--- src/rtl/mips_alu_div_unit.sv ---
// mips_alu_div_unit: iterative restoring divider for the MIPS execute stage.
// Implements DIV/DIVU. The quotient goes to LO (res_lo) and the remainder to
// HI (res_hi). The block does one restoring step per cycle behind a
// start/busy/done handshake.
// Optional build macro: MIPS_ALU_DIV_EARLY_EXIT_EN. When it is defined, an
// operation whose dividend magnitude is smaller than its divisor magnitude
// skips the iterative phase.
module mips_alu_div_unit #(
    parameter int DATA_W = 32
) (
    input  logic              clock,
    input  logic              reset,
    input  logic              start,
    input  logic              signed_op,
    input  logic [DATA_W-1:0] data1,
    input  logic [DATA_W-1:0] data2,
    output logic              busy,
    output logic              done,
    output logic [DATA_W-1:0] res_lo,
    output logic [DATA_W-1:0] res_hi,
    output logic              div_zero
);

    localparam logic [1:0] S_IDLE = 2'd0;
    localparam logic [1:0] S_RUN  = 2'd1;
    localparam logic [1:0] S_FIN  = 2'd2;

    localparam int               CNT_W     = $clog2(DATA_W);
    localparam logic [CNT_W-1:0] LAST_STEP = CNT_W'(DATA_W - 1);

    logic [1:0]        r_state;
    logic [CNT_W-1:0]  r_cnt;
    logic              r_sign_a;
    logic              r_sign_b;
    logic              r_zero;
    logic [DATA_W-1:0] r_rem;
    logic [DATA_W-1:0] r_quo;   // holds the dividend; quotient bits shift in at the LSB
    logic [DATA_W-1:0] r_dvs;

    logic              w_zero;
    logic              w_neg_a;
    logic              w_neg_b;
    logic [DATA_W-1:0] w_a_mag;
    logic [DATA_W-1:0] w_b_mag;
    logic              w_early;
    logic [DATA_W:0]   w_shift;
    logic              w_ge;
    logic [DATA_W-1:0] w_rem_next;
    logic [DATA_W-1:0] w_quo_next;
    logic [DATA_W-1:0] w_fin_lo;
    logic [DATA_W-1:0] w_fin_hi;

    // Operand preparation.
    // A zero divisor suppresses the sign handling. The raw dividend then runs
    // through the datapath. With a zero divisor, every step "subtracts" 0, so
    // the quotient becomes all ones and the remainder becomes exactly the
    // dividend as given.
    assign w_zero  = (data2 == '0);
    assign w_neg_a = signed_op & data1[DATA_W-1] & ~w_zero;
    assign w_neg_b = signed_op & data2[DATA_W-1];
    assign w_a_mag = w_neg_a ? (~data1 + 1'b1) : data1;
    assign w_b_mag = w_neg_b ? (~data2 + 1'b1) : data2;

`ifdef MIPS_ALU_DIV_EARLY_EXIT_EN
    assign w_early = ~w_zero & (w_a_mag < w_b_mag);
`else
    assign w_early = 1'b0;
`endif

    // One restoring step.
    // The compare is DATA_W+1 bits wide. When it succeeds, the true
    // difference is below the divisor, so a DATA_W-bit subtract is exact.
    assign w_shift    = {r_rem, r_quo[DATA_W-1]};
    assign w_ge       = (w_shift >= {1'b0, r_dvs});
    assign w_rem_next = w_ge ? (w_shift[DATA_W-1:0] - r_dvs) : w_shift[DATA_W-1:0];
    assign w_quo_next = {r_quo[DATA_W-2:0], w_ge};

    // Sign correction.
    // The quotient is negative when the operand signs differ. The remainder
    // takes the sign of the dividend. Most-negative / -1 wraps back to the
    // most-negative value on its own.
    assign w_fin_lo = (r_sign_a ^ r_sign_b) ? (~r_quo + 1'b1) : r_quo;
    assign w_fin_hi = r_sign_a ? (~r_rem + 1'b1) : r_rem;

    assign busy = (r_state != S_IDLE);

    // Control FSM and iterative datapath.
    always_ff @(posedge clock) begin
        if (reset) begin
            r_state  <= S_IDLE;
            r_cnt    <= '0;
            r_sign_a <= 1'b0;
            r_sign_b <= 1'b0;
            r_zero   <= 1'b0;
            r_rem    <= '0;
            r_quo    <= '0;
            r_dvs    <= '0;
        end else begin
            case (r_state)
                S_IDLE: begin
                    if (start) begin
                        r_sign_a <= w_neg_a;
                        r_sign_b <= w_neg_b;
                        r_zero   <= w_zero;
                        r_dvs    <= w_b_mag;
                        r_cnt    <= '0;
                        r_rem    <= w_early ? w_a_mag : '0;
                        r_quo    <= w_early ? '0 : w_a_mag;
                        r_state  <= w_early ? S_FIN : S_RUN;
                    end
                end
                S_RUN: begin
                    r_rem <= w_rem_next;
                    r_quo <= w_quo_next;
                    r_cnt <= r_cnt + 1'b1;
                    if (r_cnt == LAST_STEP) begin
                        r_state <= S_FIN;
                    end
                end
                S_FIN: begin
                    r_state <= S_IDLE;
                end
                default: begin
                    r_state <= S_IDLE;
                end
            endcase
        end
    end

    // Result registers; they hold from one done pulse until the next done or reset.
    always_ff @(posedge clock) begin
        if (reset) begin
            done     <= 1'b0;
            res_lo   <= '0;
            res_hi   <= '0;
            div_zero <= 1'b0;
        end else begin
            done <= (r_state == S_FIN);
            if (r_state == S_FIN) begin
                res_lo   <= w_fin_lo;
                res_hi   <= w_fin_hi;
                div_zero <= r_zero;
            end
        end
    end

endmodule

--- config.mk ---
export PLATFORM = asap7
export DESIGN_NAME = mips_alu_div_unit
export DESIGN_NICKNAME = d
export VERILOG_FILES = /design/src/rtl/mips_alu_div_unit.sv
export SDC_FILE = /design/constraint.sdc
export NUM_CORES = 1
export LEC_CHECK = 0
export BUFFER_PORTS_ARGS = -buffer_cell BUFx2_ASAP7_75t_R
export CORE_UTILIZATION = 60
export CORNER = TC
export CTS_CLUSTER_SIZE = 14
export DETAILED_ROUTE_END_ITERATION = 10
export GPL_ROUTABILITY_DRIVEN = 1
export PLACE_DENSITY = 0.89
export SYNTH_ARGS = -nofsm -noshare
export SYNTH_HDL_FRONTEND = slang
export SYNTH_SLANG_ARGS = --single-unit
--- constraint.sdc ---
# times in ps, capacitances in fF
create_clock -name clock -period 510 [get_ports clock]
set_clock_uncertainty 10 [all_clocks]
set_input_delay 25.5 -clock clock [delete_from_list [all_inputs] [get_ports clock]]
set_output_delay 25.5 -clock clock [all_outputs]
set_load 1 [all_outputs]
--- asap7_excerpts/config.mk ---
# Some lines of asap7/config.mk
# The design's config.mk overrides what is set with ?=.
export DONT_USE_CELLS          = *x1p*_ASAP7* *xp*_ASAP7*
export DONT_USE_CELLS          += SDF* ICG*
export PLACE_DENSITY ?= 0.60
export MIN_ROUTING_LAYER       ?= M2
export MIN_CLK_ROUTING_LAYER   ?= M4
export MAX_ROUTING_LAYER       ?= M7
--- asap7_excerpts/tech.lef ---
# Some lines of asap7/lef/asap7_tech_1x_201209.lef
LAYER M1
  TYPE ROUTING ;
  DIRECTION VERTICAL ;
  PITCH 0.036 ;
  WIDTH 0.018 ;
END M1
LAYER M2
  TYPE ROUTING ;
  DIRECTION HORIZONTAL ;
  WIDTH 0.018 ;
  PITCH 0.045 0.036 ;
END M2
LAYER M3
  TYPE ROUTING ;
  DIRECTION VERTICAL ;
  PITCH 0.036 ;
  WIDTH 0.018 ;
END M3
LAYER M4
  TYPE ROUTING ;
  DIRECTION HORIZONTAL ;
  PITCH 0.048 ;
  WIDTH 0.024 ;
END M4
LAYER M5
  TYPE ROUTING ;
  DIRECTION VERTICAL ;
  PITCH 0.048 ;
  WIDTH 0.024 ;
END M5
LAYER M6
  TYPE ROUTING ;
  DIRECTION HORIZONTAL ;
  PITCH 0.064 ;
  WIDTH 0.032 ;
END M6
LAYER M7
  TYPE ROUTING ;
  DIRECTION VERTICAL ;
  PITCH 0.064 ;
  WIDTH 0.032 ;
  TYPE ROUTING ;
  DIRECTION VERTICAL ;
END M7
# Some lines of asap7/lef/asap7sc7p5t_28_R_1x_220121a.lef
SITE asap7sc7p5t
  CLASS CORE ;
  SIZE 0.054 BY 0.270 ;
END asap7sc7p5t
--- asap7_excerpts/setRC.tcl ---
# Some lines of asap7/setRC.tcl
# Resistance in kohm and capacitance in fF, per um of wire. Final timing uses extracted values instead.
set_layer_rc -layer M2 -resistance 4.62311E-02 -capacitance 1.84542E-01
set_layer_rc -layer M3 -resistance 3.63251E-02 -capacitance 1.53955E-01
set_layer_rc -layer M4 -resistance 2.03083E-02 -capacitance 1.89434E-01
set_layer_rc -layer M5 -resistance 1.93005E-02 -capacitance 1.71593E-01
set_layer_rc -layer M6 -resistance 1.18619E-02 -capacitance 1.76146E-01
set_layer_rc -layer M7 -resistance 1.25311E-02 -capacitance 1.47030E-01
set_wire_rc -signal -resistance 3.23151E-02 -capacitance 1.73323E-01
set_wire_rc -clock -resistance 5.13971E-02 -capacitance 1.44549E-01
--- asap7_excerpts/cells.lib ---
/* Parts of the Liberty data used for synthesis and timing (excerpt, values as in the source). It
   holds, for a selection of cell families, the type with the most instances after synthesis (run
   1). Some cells of the worst setup path after layout (run 1) are included. Some of that path's
   arcs have their delay table, with only the index points near the path's slews and loads. Where
   several tables fit an arc's edges, the slowest sets its delay; tables that set no delay on this
   path are left out. All files have the units and conditions of the first. Everything else is left
   out. */
/* asap7/lib/NLDM/asap7sc7p5t_AO_RVT_TT_nldm_211120.lib.gz */
library (asap7sc7p5t_AO_RVT_TT_nldm_211120) {
  delay_model : table_lookup;
  capacitive_load_unit (1,ff);
  leakage_power_unit : "1pW";
  time_unit : "1ps";
  voltage_unit : "1V";
  nom_temperature : 25;
  nom_voltage : 0.7;
  operating_conditions (PVT_0P7V_25C) {
    process : 1;
    temperature : 25;
    voltage : 0.7;
  }
  lu_table_template (delay_template_7x7_x1) {
    variable_1 : input_net_transition;
    variable_2 : total_output_net_capacitance;
  }
  cell (AO21x1_ASAP7_75t_R) {
    area : 0.08748;
    leakage_power () {
      value : 121.333;
    }
    pin (Y) {
      direction : output;
      function : "(A1 * A2) + (B)";
    }
    pin (A1) {
      direction : input;
      capacitance : 0.556025;
    }
    pin (A2) {
      direction : input;
      capacitance : 0.57002;
    }
    pin (B) {
      direction : input;
      capacitance : 0.570737;
    }
  }
  cell (AOI221x1_ASAP7_75t_R) {
    area : 0.20412;
    pin (Y) {
      direction : output;
      function : "(!A1 * !B1 * !C) + (!A1 * !B2 * !C) + (!A2 * !B1 * !C) + (!A2 * !B2 * !C)";
      timing () {
        related_pin : "A1";
        timing_sense : negative_unate;
        timing_type : combinational;
        when : "(A2 * !B1 * !B2 * !C)";
        cell_fall (delay_template_7x7_x1) {
          index_1 ("10, 20, 40, 80");
          index_2 ("1.44, 2.88, 5.76");
          values ( \
            "21.5044, 30.0227, 46.5899", \
            "24.7628, 33.1673, 49.7265", \
            "31.3667, 39.5919, 56.6856", \
            "41.7228, 52.3005, 70.1547" \
          );
        }
      }
    }
    pin (A1) {
      direction : input;
      capacitance : 0.882277;
    }
    pin (A2) {
      direction : input;
      capacitance : 0.835462;
    }
    pin (B1) {
      direction : input;
      capacitance : 0.88196;
    }
    pin (B2) {
      direction : input;
      capacitance : 0.841105;
    }
    pin (C) {
      direction : input;
      capacitance : 0.869254;
    }
  }
}
/* asap7/lib/NLDM/asap7sc7p5t_INVBUF_RVT_TT_nldm_220122.lib.gz */
library (asap7sc7p5t_INVBUF_RVT_TT_nldm_211120) {
  lu_table_template (delay_template_7x7_x1) {
    variable_1 : input_net_transition;
    variable_2 : total_output_net_capacitance;
  }
  cell (BUFx6f_ASAP7_75t_R) {
    area : 0.1458;
    pin (Y) {
      direction : output;
      function : "A";
      timing () {
        related_pin : "A";
        timing_sense : positive_unate;
        timing_type : combinational;
        cell_fall (delay_template_7x7_x1) {
          index_1 ("10, 20, 40, 80");
          index_2 ("11.52, 23.04");
          values ( \
            "23.7036, 30.4251", \
            "27.2467, 33.9522", \
            "33.501, 40.2615", \
            "42.1747, 49.1103" \
          );
        }
      }
    }
    pin (A) {
      direction : input;
      capacitance : 1.20287;
    }
  }
}
/* asap7/lib/NLDM/asap7sc7p5t_OA_RVT_TT_nldm_211120.lib.gz */
library (asap7sc7p5t_OA_RVT_TT_nldm_211120) {
  lu_table_template (delay_template_7x7_x1) {
    variable_1 : input_net_transition;
    variable_2 : total_output_net_capacitance;
  }
  cell (OA211x2_ASAP7_75t_R) {
    area : 0.11664;
    pin (Y) {
      direction : output;
      function : "(A1 * B * C) + (A2 * B * C)";
      timing () {
        related_pin : "B";
        timing_sense : positive_unate;
        timing_type : combinational;
        when : "(A1 * A2 * C)";
        cell_fall (delay_template_7x7_x1) {
          index_1 ("40, 80, 160");
          index_2 ("1.44, 2.88, 5.76");
          values ( \
            "47.7278, 51.6978, 58.1822", \
            "61.6576, 65.7377, 72.195", \
            "82.877, 87.5061, 94.5731" \
          );
        }
      }
    }
    pin (A1) {
      direction : input;
      capacitance : 0.488092;
    }
    pin (A2) {
      direction : input;
      capacitance : 0.516908;
    }
    pin (B) {
      direction : input;
      capacitance : 0.393812;
    }
    pin (C) {
      direction : input;
      capacitance : 0.404454;
    }
  }
}
/* asap7/lib/NLDM/asap7sc7p5t_SEQ_RVT_TT_nldm_220123.lib */
library (asap7sc7p5t_SEQ_RVT_TT_nldm_220123) {
  lu_table_template (delay_template_7x7) {
    variable_1 : input_net_transition;
    variable_2 : total_output_net_capacitance;
  }
  cell (DFFHQNx1_ASAP7_75t_R) {
    area : 0.2916;
    leakage_power () {
      value : 229.737;
    }
    pin (QN) {
      direction : output;
      function : "IQN";
      timing () {
        related_pin : "CLK";
        timing_sense : non_unate;
        timing_type : rising_edge;
        cell_fall (delay_template_7x7) {
          index_1 ("10, 20");
          index_2 ("2.88, 5.76");
          values ( \
            "60.6831, 73.1098", \
            "63.9543, 76.3841" \
          );
        }
      }
    }
    pin (CLK) {
      direction : input;
      capacitance : 0.474736;
    }
    pin (D) {
      direction : input;
      capacitance : 0.558822;
    }
    ff (IQN,IQNN) {
      clocked_on : "CLK";
      next_state : "!D";
    }
  }
}
/* asap7/lib/NLDM/asap7sc7p5t_SIMPLE_RVT_TT_nldm_211120.lib.gz */
library (asap7sc7p5t_SIMPLE_RVT_TT_nldm_211120) {
  lu_table_template (delay_template_7x7_x1) {
    variable_1 : input_net_transition;
    variable_2 : total_output_net_capacitance;
  }
  cell (AND4x1_ASAP7_75t_R) {
    area : 0.10206;
    pin (Y) {
      direction : output;
      function : "(A * B * C * D)";
      timing () {
        related_pin : "C";
        timing_sense : positive_unate;
        timing_type : combinational;
        cell_rise (delay_template_7x7_x1) {
          index_1 ("10, 20, 40");
          index_2 ("0.72, 1.44, 2.88");
          values ( \
            "30.149, 34.2981, 41.2794", \
            "31.9729, 36.1195, 43.0939", \
            "35.315, 39.5005, 46.5106" \
          );
        }
      }
    }
    pin (A) {
      direction : input;
      capacitance : 0.59462;
    }
    pin (B) {
      direction : input;
      capacitance : 0.552521;
    }
    pin (C) {
      direction : input;
      capacitance : 0.549304;
    }
    pin (D) {
      direction : input;
      capacitance : 0.567779;
    }
  }
  cell (OR3x1_ASAP7_75t_R) {
    area : 0.08748;
    pin (Y) {
      direction : output;
      function : "(A) + (B) + (C)";
      timing () {
        related_pin : "B";
        timing_sense : positive_unate;
        timing_type : combinational;
        cell_fall (delay_template_7x7_x1) {
          index_1 ("40, 80, 160");
          index_2 ("0.72, 1.44");
          values ( \
            "35.4464, 39.0772", \
            "42.1911, 46.0072", \
            "52.2049, 56.285" \
          );
        }
      }
    }
    pin (A) {
      direction : input;
      capacitance : 0.591509;
    }
    pin (B) {
      direction : input;
      capacitance : 0.553062;
    }
    pin (C) {
      direction : input;
      capacitance : 0.553348;
    }
  }
  cell (XNOR2x2_ASAP7_75t_R) {
    area : 0.16038;
    leakage_power () {
      value : 236.537;
    }
    pin (Y) {
      direction : output;
      function : "(A * B) + (!A * !B)";
      timing () {
        related_pin : "B";
        timing_sense : negative_unate;
        timing_type : combinational;
        when : "!A";
        cell_rise (delay_template_7x7_x1) {
          index_1 ("40, 80");
          index_2 ("1.44, 2.88, 5.76");
          values ( \
            "37.669, 40.9712, 46.978", \
            "44.5061, 47.8157, 53.7842" \
          );
        }
      }
    }
    pin (A) {
      direction : input;
      capacitance : 0.972655;
    }
    pin (B) {
      direction : input;
      capacitance : 0.940348;
    }
  }
}
# After elaboration in Yosys (flattened, before gate mapping)
# Cells that the tools add are included.
# word_totals
register_bits	172
latchBits	0
mem_bits_rw	0
mem_bits_ro	0
word_cells	54
n_memories	0
# op_classes
addsub	6
n_mul	0
div_mod_pow	0
magnitude_cmp	1
n_eq_ne	5
shifts	0
mux	14
bitwise_logic	9
n_reduce_logical	7
# ops
cell	count
$mux W32	7
$add A32 B1 Y32 const B	4
$not A32 Y32	4
$pmux W32 S2	2
$ge A33 B32 Y1	1
$logic_not A32 Y1	1
$sub A32 B32 Y32	1
$pmux W5 S2	1
$reduce_and A2 Y1	3
$add A5 B1 Y5 const B	1
$eq A5 B5 Y1 const B	1
$mux W5	1
$mux W2	2
$ne A2 B2 Y1 const B	2
$pmux W2 S2	1
$reduce_bool A2 Y1	2
$and A1 B1 Y1	3
$eq A2 B1 Y1 const B	1
$eq A2 B2 Y1 const B	1
$logic_not A2 Y1	1
$not A1 Y1	1
$xor A1 B1 Y1	1

# Longest topological paths before layout
# Gate-level depths: netlist (run 1).
# logic_depth
ltp_word	6
mapped_depth	13

# Worst setup path before layout (run 1)
# No wires, ideal clock.
# synth_path
kind	flip-flop to flip-flop
start	reg r_quo[0]
end	reg res_lo[31]
setup_ps	6.8
arrival_ps	471.0
t_required_ps	493.2
slack_ps	22.2
stages_incl_launch_ff	12
cell_sequence	DFFHQNx1 > BUFx2 > AND5x1 > AND5x1 > AND3x1 > AND3x1 > AND5x1 > AND4x1 > AO21x1 > OA21x2 > XNOR2x2 > OA211x2
# synth_via
elab_chain_cells	3
# synth_rtl
element	line_no	rtl
from (decl)	37	logic [DATA_W-1:0] r_quo;
from (signal assigned)	108	r_quo <= w_early ? '0 : w_a_mag;
from (signal assigned)	114	r_quo <= w_quo_next;
$not A32 Y32	82	assign w_fin_lo = (r_sign_a ^ r_sign_b) ? (~r_quo + 1'b1) : r_quo;
$add A32 B1 Y32	82	
$mux W32	82	
to (signal assigned)	140	res_lo <= w_fin_lo;
to (decl)	19	output logic [DATA_W-1:0] res_lo,
# No other way between the ends.
# A chain may end at the register's enable or synchronous reset.

# Worst setup path after layout (run 1)
# layout_path
start	reg r_rem[20]
end	reg r_rem[22]
# layout_via
elab_chain_cells	3
# layout_rtl
element	line_no	rtl
from (decl)	36	logic [DATA_W-1:0] r_rem;
from (signal assigned)	107	r_rem <= w_early ? w_a_mag : '0;
from (signal assigned)	113	r_rem <= w_rem_next;
$sub A32 B32 Y32 / $ge A33 B32 Y1 (equally long branches)	75, 74	
$mux W32 (*)	75	assign w_rem_next = w_ge ? (w_shift[DATA_W-1:0] - r_dvs) : w_shift[DATA_W-1:0];
$pmux W32 S2 (*)	99	case (r_state)
# Mark *: on every way between the ends. The rest lies on a longest branch, timed or not.

# Cells and area after synthesis (run 1), for the excerpt's cell types
# synth_cell_usage
cell	count	area_um2
DFFHQNx1	172	50.155
AO21x1	159	13.909
XNOR2x2	128	20.529
OA211x2	101	11.781
OR3x1	63	5.511
AND4x1	21	2.143
AOI221x1	2	0.408
types not in the excerpt (27)	763	73.410
all cells	1409	177.847

# Cell delays on the worst setup path of the routed design (run 1)
# With extracted wires. A load is pins plus wire; the timer also models wire resistance, so a delay can differ from the table's value at that load.
# layout_launch
kind	flip-flop to flip-flop
launch_clock_arrival_ps	86.2
# layout_arcs
cell	arc	edge_in_out	input_wire_delay_ps	in_slew_ps	output_load_fF	arc_delay_ps	t_out_ps
DFFHQNx1	CLK -> QN	rise -> fall	0.0	16.9	4.54	69.9	156.1
XNOR2x2	B -> Y	fall -> rise	0.4	47.8	1.18	38.4	194.9
AND2x2	A -> Y	rise -> rise	0.1	12.2	2.07	22.9	217.9
AND5x1	A -> Y	rise -> rise	0.2	14.6	2.90	45.4	263.5
AND4x1	C -> Y	rise -> rise	0.4	35.3	2.26	42.6	306.5
AOI221x1	A1 -> Y	rise -> fall	0.3	28.6	2.62	34.3	341.0
OA211x2	B -> Y	fall -> fall	0.4	47.4	0.67	48.2	389.6
AO21x1	B -> Y	fall -> fall	0.1	12.8	2.71	30.3	419.9
BUFx6f	A -> Y	fall -> fall	0.3	23.9	19.75	31.0	451.2
OR2x2	A -> Y	fall -> fall	2.8	31.9	9.41	44.9	498.8
OR3x1	B -> Y	fall -> fall	1.4	40.4	0.58	34.8	535.0
AO32x1	A2 -> Y	fall -> fall	0.1	11.9	0.66	29.4	564.5
# layout_capture
arrival_ps	564.6
t_required_ps	577.9
slack_ps	13.3

==> impl_metrics.json, run 1 <==
{
  "status": "finished clean",
  "p_per_area_nw_per_um2": 5520,
  "grtUsageTotal": 0.136,
  "synth_area_um2": 178,
  "cp.arrival_ps": 565,
  "ir_drop_mv": 2.53,
  "nFillCells": 1334,
  "min_period_ps": 497,
  "coreArea_um2": 292,
  "timing.final.crit_share": 0.974,
  "cts_tree": "done",
  "post-place-ws_ps": 12.0,
  "grt_pass1_vias": 12944,
  "wl_per_cell_um": 2.31,
  "final.setup.tns_ps": 0,
  "dr.first_iter.drc_count": 401,
  "syn-num-nets": 1478,
  "die_h_um": 19.2,
  "cts_root_buffer": "BUFx4",
  "multi_input_area_um2": 116,
  "tightest_slew_ps": 225,
  "clkLatencyLatePin_ps": 88,
  "setup_viol": 0,
  "clk_pin_slew_worst_paths_ps": 18,
  "vias_per_cell": 8.00,
  "fmax_mhz": 2010,
  "synth_cell_type_count": 34,
  "worstPathRequired_ps": 578,
  "io_buffers": 134,
  "hold_path_class": "in2reg",
  "pin_count": 135,
  "startpoint_type": "register",
  "endpoint_kind": "register",
  "synth_cells": 1409,
  "synth_top_area_frac": 0.282,
  "cts_setup_buffers": 0,
  "grt_overflow": 0,
  "seq_area_um2": 50.2,
  "start_util": 0.609,
  "first_pass_iters": 4,
  "drive_above_1_share": 0.516,
  "grt_pass1_wl_um": 6500,
  "yosys.area.top_type": "DFFHQNx1",
  "synth_area_leaders": "DFFHQNx1 28%, XNOR2x2 12%, AO21x1 7.8%",
  "ys_seq_area_frac": 0.282,
  "drv_slew": 0,
  "yosysMostFrequentCell": "DFFHQNx1",
  "final_util": 0.705,
  "layout_setup_ws_ps": 13.3,
  "cap_violations": 0,
  "post_cts_resized": 0,
  "hold_slack_ps": 3.08,
  "cts_buffers": 17,
  "routabilityCongestion": 0.648,
  "cellLeakagePower_nw": 208,
  "avgSynthCellArea_um2": 0.126,
  "diodes": 0,
  "drc": 0,
  "slowest_delay_ps": 70,
  "hold_violations": 0,
  "fin_nets": 1740,
  "area_growth_pct": 15.8,
  "dieArea_um2": 369,
  "place_hpwl_um": 2930,
  "wirelength_um": 4180,
  "yosys_register_bits": 172,
  "synth_commonest_cells": "172 x DFFHQNx1, 159 x AO21x1, 128 x XNOR2x2, 122 x INVx1, 101 x OA211x2",
  "cp_max_fo": 24,
  "final_antenna_net_count": 0,
  "clock-sinks": 172,
  "synth_ff_type": "DFFHQNx1",
  "async_flop_share": 0,
  "slew_headroom": 0.298,
  "htreeDepth": 4,
  "rsz0062_at_grt": "false",
  "crit_type": "reg2reg",
  "num_vias": 14479,
  "num_rows": 63,
  "clock_path_buffers": 2,
  "fp.dieW_um": 19.2,
  "cp_slowest_cell": "DFFHQNx1",
  "yosysWarnings": 1,
  "grt_max_degree": 69,
  "crit_path_cell_trace": "XNOR2x2 -> AND2x2 -> AND5x1 -> AND4x1 -> AOI221x1 -> OA211x2 -> AO21x1 -> BUFx6f -> OR2x2 -> OR3x1 -> AO32x1"
}
## power breakdown
group	switching (W)	internal (W)	total [W]	leakage [nW]
clock network	0.000162	0.000209	0.000371	8.35
logic	0.000149	0.000174	0.000323	162
registers	0.0000215	0.000421	0.000442	38.1
## routing by layer
metal,GRT usage,wire [um],vias up
M6,0,3,0
M4,0.0348,559,122
M1,-,-,5510
M7,0,0,-
M2,0.319,1450,7667
M5,0.0274,110,4
M3,0.278,2060,1176
## worst max-delay path: cells and delay by family, from the launching register on
family,cells,cell delay (ps)
flops,1,70
compound gates,4,142
simple gates,5,191
buf+inv,1,31
xor+xnor,1,38
## state kept, by name, indices dropped and copies added (netlist names)
register	count
r_dvs	32
r_quo	32
done	1
res_hi	32
r_zero	1
r_cnt	5
r_sign_b	1
r_rem	32
r_sign_a	1
r_state	2
res_lo	32
div_zero	1
## per-stage QoR
stage	cells	power, W	cell area, um2
after floorplan	1409	0.000700	178
after global placement	1631	0.000742	189
after detailed placement	1631	0.000747	189
after CTS	1807	0.00113	206
after global routing	1809	0.00116	206
final	1809	0.00114	206
## worst paths after layout
path | start | endpoint | slack, ps | cells after the start
worst min-delay path | data2[13] | r_dvs[13]$_SDFFE_PP0P_ | 3 | 4
worst max-delay path | r_rem[20]$_SDFFE_PP0P_ | r_rem[22]$_SDFFE_PP0P_ | 13 | 11
worst min register to register | res_lo[23]$_SDFFE_PP0P_ | res_lo[23]$_SDFFE_PP0P_ | 56 | 2
worst max register to register | r_rem[20]$_SDFFE_PP0P_ | r_rem[22]$_SDFFE_PP0P_ | 13 | 11
## cells in the final DEF (no fill, tap or decap), types with 19 or more instances in the layout
cell type,netlist,final
AO21x1,159,159
INVx1,122,121
BUFx3,1,51
AOI21x1,20,20
OR2x2,30,30
BUFx2,91,281
NOR2x1,21,21
XOR2x2,44,44
OR3x1,63,63
OA211x2,101,101
AO32x1,31,31
OAI21x1,19,19
XNOR2x2,128,128
OA21x2,66,66
DFFHQNx1,172,172
NAND2x1,62,62
AND4x1,21,21
OA22x2,27,27
AND2x2,81,81
OAI22x1,33,33
AND3x1,44,44
## layout make-up
cell class,count,share of cell area
multi-input combinational,1023,0.562
sequential,172,0.244
timing repair buffer,335,0.123
inverter,122,0.0260
clock buffer,23,0.0237
tap,126,0.0178
clock inverter,8,0.00389
## cell families after synthesis
kind of cell,synth area share
xor gates and xnor gates,0.159
and+or+nand+nor,0.176
buffers and inverters,0.0678
adders and majority gates,0.0137
DFF,0.282
AOI/OAI and AO/OA,0.302
## timing repair
| action | CTS | global route |
|---|---|---|
| hold endpoints to repair | 64 | 2 |
| endpoints found under the setup margin | 0 | 0 |
| hold buffers | 145 | 2 |
Note: power is estimated with default switching activity, not from simulation.
==> inputs of run 2 (changes only) <==
CAP_MARGIN = 10   (was default)
CTS_BUF_LIST = BUFx4_ASAP7_75t_R BUFx8_ASAP7_75t_R   (was default)
==> run 2 against run 1 <==
Compared with the run above:
- hold slack worse by 1.8 ps
- global-route usage fell by 0.40 points
- sequential power barely moved
- via count decreased by 0.73%
- flip-flop and latch count is the same
- critical path type unchanged
- critical endpoint unchanged
==> impl_metrics.json, run 2 (synthesis results as in run 1) <==
{
  "final.setup.tns_ps": 0,
  "grtUsageTotal": 0.132,
  "grt_max_degree": 69,
  "diodes": 0,
  "design_area_um2": 203,
  "cap_violations": 0,
  "area_growth_pct": 14.2,
  "drive_above_1_share": 0.511,
  "clkLatencyLatePin_ps": 83,
  "drc": 0,
  "cts_tree": "done",
  "grt_overflow": 0,
  "tightest_slew_ps": 207,
  "ff2ff_path_depth": 11,
  "crit_type": "reg2reg",
  "first_pass_iters": 5,
  "r2r_slack_ps": 15,
  "die_h_um": 19.2,
  "cp_max_fo": 24,
  "wl_per_cell_um": 2.27,
  "num_rows": 63,
  "clk_pin_slew_worst_paths_ps": 22,
  "critPathCapture": "r_rem[22]$_SDFFE_PP0P_",
  "endpoint_kind": "register",
  "power_w": 0.00105,
  "dieArea_um2": 369,
  "clock_path_buffers": 2,
  "p_per_area_nw_per_um2": 5160,
  "fp.dieW_um": 19.2,
  "place_area_um2": 189,
  "status": "finished clean",
  "grt_pass1_vias": 12680,
  "grt_pass1_wl_um": 6330,
  "io_buffers": 134,
  "clock-sinks": 172,
  "cp.arrival_ps": 558,
  "final_common_cell": "BUFx2",
  "min_from": "data1[0]",
  "fmax_mhz": 2020,
  "layout_common_cells": "261 x BUFx2, 172 x DFFHQNx1, 159 x AO21x1",
  "rsz0062_at_grt": "false",
  "rr_endpoint": "r_rem[22]$_SDFFE_PP0P_",
  "start_util": 0.609,
  "hold_path_class": "in2reg",
  "stdcell_count": 1789,
  "setup_viol": 0,
  "pin_count": 135,
  "htreeDepth": 4,
  "ir_drop_mv": 2.64,
  "setup.worst_path.start": "r_rem[20]$_SDFFE_PP0P_",
  "cts_root_buffer": "BUFx4",
  "r2r_start": "r_rem[20]$_SDFFE_PP0P_",
  "final_antenna_net_count": 0,
  "vias_per_cell": 8.03,
  "post-place-cells": 1631,
  "dr.first_iter.drc_count": 393,
  "worstPathRequired_ps": 574,
  "wirelength_um": 4060,
  "cts_setup_buffers": 0,
  "hold_violations": 0,
  "slew_headroom": 0.354,
  "timing.final.crit_share": 0.970,
  "post_cts_resized": 0,
  "cts_buffers": 17,
  "cts_hold_buf": 127,
  "startpoint_type": "register",
  "fin_nets": 1720,
  "routabilityCongestion": 0.648,
  "drv_slew": 0,
  "cellLeakagePower_nw": 204,
  "place_hpwl_um": 2930,
  "coreArea_um2": 292,
  "min_period_ps": 495,
  "num_vias": 14373
}
[run 2: cell type report]
| class | count | area, um2 |
|---|---|---|
| Inverter | 122 | 5.35 |
| Timing Repair Buffer | 315 | 23.9 |
| Fill cell | 1368 | 89.0 |
| Multi-Input combinational cell | 1023 | 116 |
| Clock inverter | 12 | 1.09 |
| Clock buffer | 19 | 3.25 |
| Sequential cell | 172 | 50.2 |
| Tap cell | 126 | 3.67 |
[run 2: how the worst min path moves through the flow]
stage                                   to  slack, ps  cells after the start
floorplan           r_quo[25]$_SDFFE_PP0P_         24                      2
finish               r_quo[0]$_SDFFE_PP0P_          1                      4
CTS                  r_quo[0]$_SDFFE_PP0P_        0.7                      4
global route         r_quo[1]$_SDFFE_PP0P_       0.06                      4
global placement    r_quo[27]$_SDFFE_PP0P_         45                      3
detailed placement  r_quo[27]$_SDFFE_PP0P_         47                      3
[run 2: through the flow]
stage / hold slack, ps / worst slack (ps) / utilization
2_1_floorplan: 23.8 / 22.2 / -
3_3_place_gp: 45.4 / 17.7 / 0.649
3_5_place_dp: 46.7 / 12.0 / 0.649
4_1_cts: 0.704 / 20.7 / 0.695
5_1_grt: 0.0643 / 5.04 / 0.695
6_report: 1.27 / 15.2 / 0.695
[run 2: report_power, final]
part | switching, W | internal [W] | total (W)
combinational | 0.000146 | 0.000171 | 0.000317
clock | 0.000157 | 0.000134 | 0.000291
sequential | 0.0000212 | 0.000419 | 0.000441
total | 0.000324 | 0.000725 | 0.00105
[run 2: layer usage]
metal	global-route usage	wire (um)
M6	0	0
M5	0.0277	107
M4	0.0313	551
M2	0.315	1430
M3	0.267	1970
M7	0	0
[run 2: worst max-delay path: stages (launching register included)]
cell	delay, ps
DFFHQNx1	69
XNOR2x2	38
AND2x2	23
AND5x1	45
AND4x1	43
AOI221x1	34
OA211x2	48
AO21x1	30
BUFx6f	32
OR2x2	45
OR3x1	35
AO32x1	29
==> inputs of run 3 (changes only) <==
CELL_PAD_IN_SITES_DETAIL_PLACEMENT = 2   (was default)
CELL_PAD_IN_SITES_GLOBAL_PLACEMENT = 2   (was default)
CORE_UTILIZATION = 40   (was 60)
PLACE_DENSITY = 0.9   (was 0.89)
==> run 3 against run 2 <==
Compared with the run above:
- cell area grew 1.6%
- via count grew 2.6%
- combinational power up 4%
- sequential share of layout area shrank 0.38 points
- power grew 3.0%
- largest power group unchanged
- highest routed layer unchanged
==> impl_metrics.json, run 3 (synthesis results as in run 1) <==
{
  "status": "finished clean",
  "wl_m4_um": 430,
  "cap_violations": 0,
  "clkLatencyLatePin_ps": 85,
  "wl_m3_um": 2610,
  "crit_type": "reg2reg",
  "wl_per_cell_um": 2.90,
  "grt_pass1_wl_um": 8070,
  "cp_max_fo": 15,
  "busiest_layer": "M2",
  "drv_slew": 0,
  "min_period_ps": 496,
  "grt_overflow": 0,
  "cp.arrival_ps": 555,
  "slew_headroom": 0.257,
  "drive_above_1_share": 0.519,
  "rsz0062_at_grt": "true",
  "cts_buffers": 17,
  "dr.first_iter.drc_count": 307,
  "final_common_cell": "BUFx2",
  "fp.dieW_um": 23.1,
  "first_pass_iters": 4,
  "stdcell_count": 1845,
  "num_rows": 77,
  "wl_m2_um": 2200,
  "diodes": 0,
  "hold_path_class": "in2reg",
  "pin_count": 135,
  "layout_common_cells": "274 x BUFx2, 171 x DFFHQNx1, 159 x AO21x1",
  "grt_max_degree": 52,
  "final.setup.tns_ps": 0,
  "io_buffers": 134,
  "p_per_area_nw_per_um2": 5240,
  "grtUsageTotal": 0.120,
  "worstPathRequired_ps": 569,
  "area_growth_pct": 16.0,
  "start_util": 0.407,
  "gr-usage-m4": 0.0229,
  "routabilityCongestion": 0.577,
  "place_area_um2": 191,
  "clock-sinks": 172,
  "fin_nets": 1747,
  "clk_pin_slew_worst_paths_ps": 19,
  "cts_tree": "done",
  "startpoint_type": "register",
  "cellLeakagePower_nw": 208,
  "clock_path_buffers": 2,
  "use_m3": 0.242,
  "m2_usage": 0.292,
  "tightest_slew_ps": 238,
  "power_w": 0.00108,
  "post-place-cells": 1671,
  "endpoint_kind": "register",
  "place_hpwl_um": 3660,
  "setup_viol": 0,
  "hold_slack_ps": 6.23,
  "hold_violations": 0,
  "num_vias": 14742,
  "die_h_um": 23.1,
  "grt_pass1_vias": 14045,
  "wirelength_um": 5350,
  "fmax_mhz": 2020,
  "final_antenna_net_count": 0,
  "vias_per_cell": 7.99,
  "drc": 0,
  "dieArea_um2": 533,
  "htreeDepth": 4,
  "ir_drop_mv": 1.73,
  "design_area_um2": 206,
  "cts_root_buffer": "BUFx4",
  "coreArea_um2": 437,
  "timing.final.crit_share": 0.973
}
run 3: cell count changes in the layout (fill, tap and decap cells not counted), sizes merged:
cell / delta
INV: -3
BUF: +31
run 3: metal layers:
layer | vias up | share of wire
M1 | 5527 | -
M7 | - | 0
M2 | 8332 | 0.41
M4 | 100 | 0.080
M5 | 0 | 0.021
M3 | 783 | 0.49
M6 | 0 | 0
run 3: critical path: stages, from the launching register on:
cell and delay [ps]:
DFFHQNx1 72, INVx1 22, NAND2x1 28, AND5x1 54, AND4x1 44, AOI221x1 34
OA211x2 48, AO21x1 30, NOR2x1 42, BUFx6f 39, AO21x1 23, AO32x1 25
run 3: worst paths after layout:
path	end	cells past startpoint	slack, ps	from
setup / recovery	r_rem[9]$_SDFFE_PP0P_	11	14	r_dvs[22]$_SDFFE_PP0P_
hold / removal	r_dvs[15]$_SDFFE_PP0P_	4	6	data2[15]
setup reg to reg	r_rem[9]$_SDFFE_PP0P_	11	14	r_dvs[22]$_SDFFE_PP0P_
hold reg to reg	r_rem[14]$_SDFFE_PP0P_	1	53	r_rem[14]$_SDFFE_PP0P_
run 3: power breakdown:
part	internal (W)	switching (W)	total [W]
clock	0.000150	0.000157	0.000307
sequential	0.000419	0.0000229	0.000442
combinational	0.000174	0.000157	0.000331
total	0.000744	0.000337	0.00108
run 3: repair_timing:
item | CTS | global route
setup buffers | 0 | 2
setup endpoints to repair | 0 | 9
endpoints found under the hold margin | 64 | 1
hold buffers | 139 | 1
gates resized for setup | 0 | 0
run 3: area by class of cell:
| cell class | instances | area (um2) |
|---|---|---|
| fill | 2865 | 230 |
| multi-input combinational | 1023 | 116 |
| sequential | 172 | 50.2 |
| timing repair buffer | 342 | 26.1 |
| inverter | 122 | 5.35 |
| tap | 154 | 4.49 |
| clock buffer | 23 | 3.81 |
| clock inverter | 9 | 0.758 |
run 3: through the flow:
| step | setup slack (ps) | util |
|---|---|---|
| 2_1_floorplan | 22.2 | - |
| 3_3_place_gp | 14.3 | 0.438 |
| 3_5_place_dp | 5.58 | 0.438 |
| 4_1_cts | 15.9 | 0.472 |
| 5_1_grt | -4.47 | 0.472 |
| 6_report | 14.0 | 0.472 |
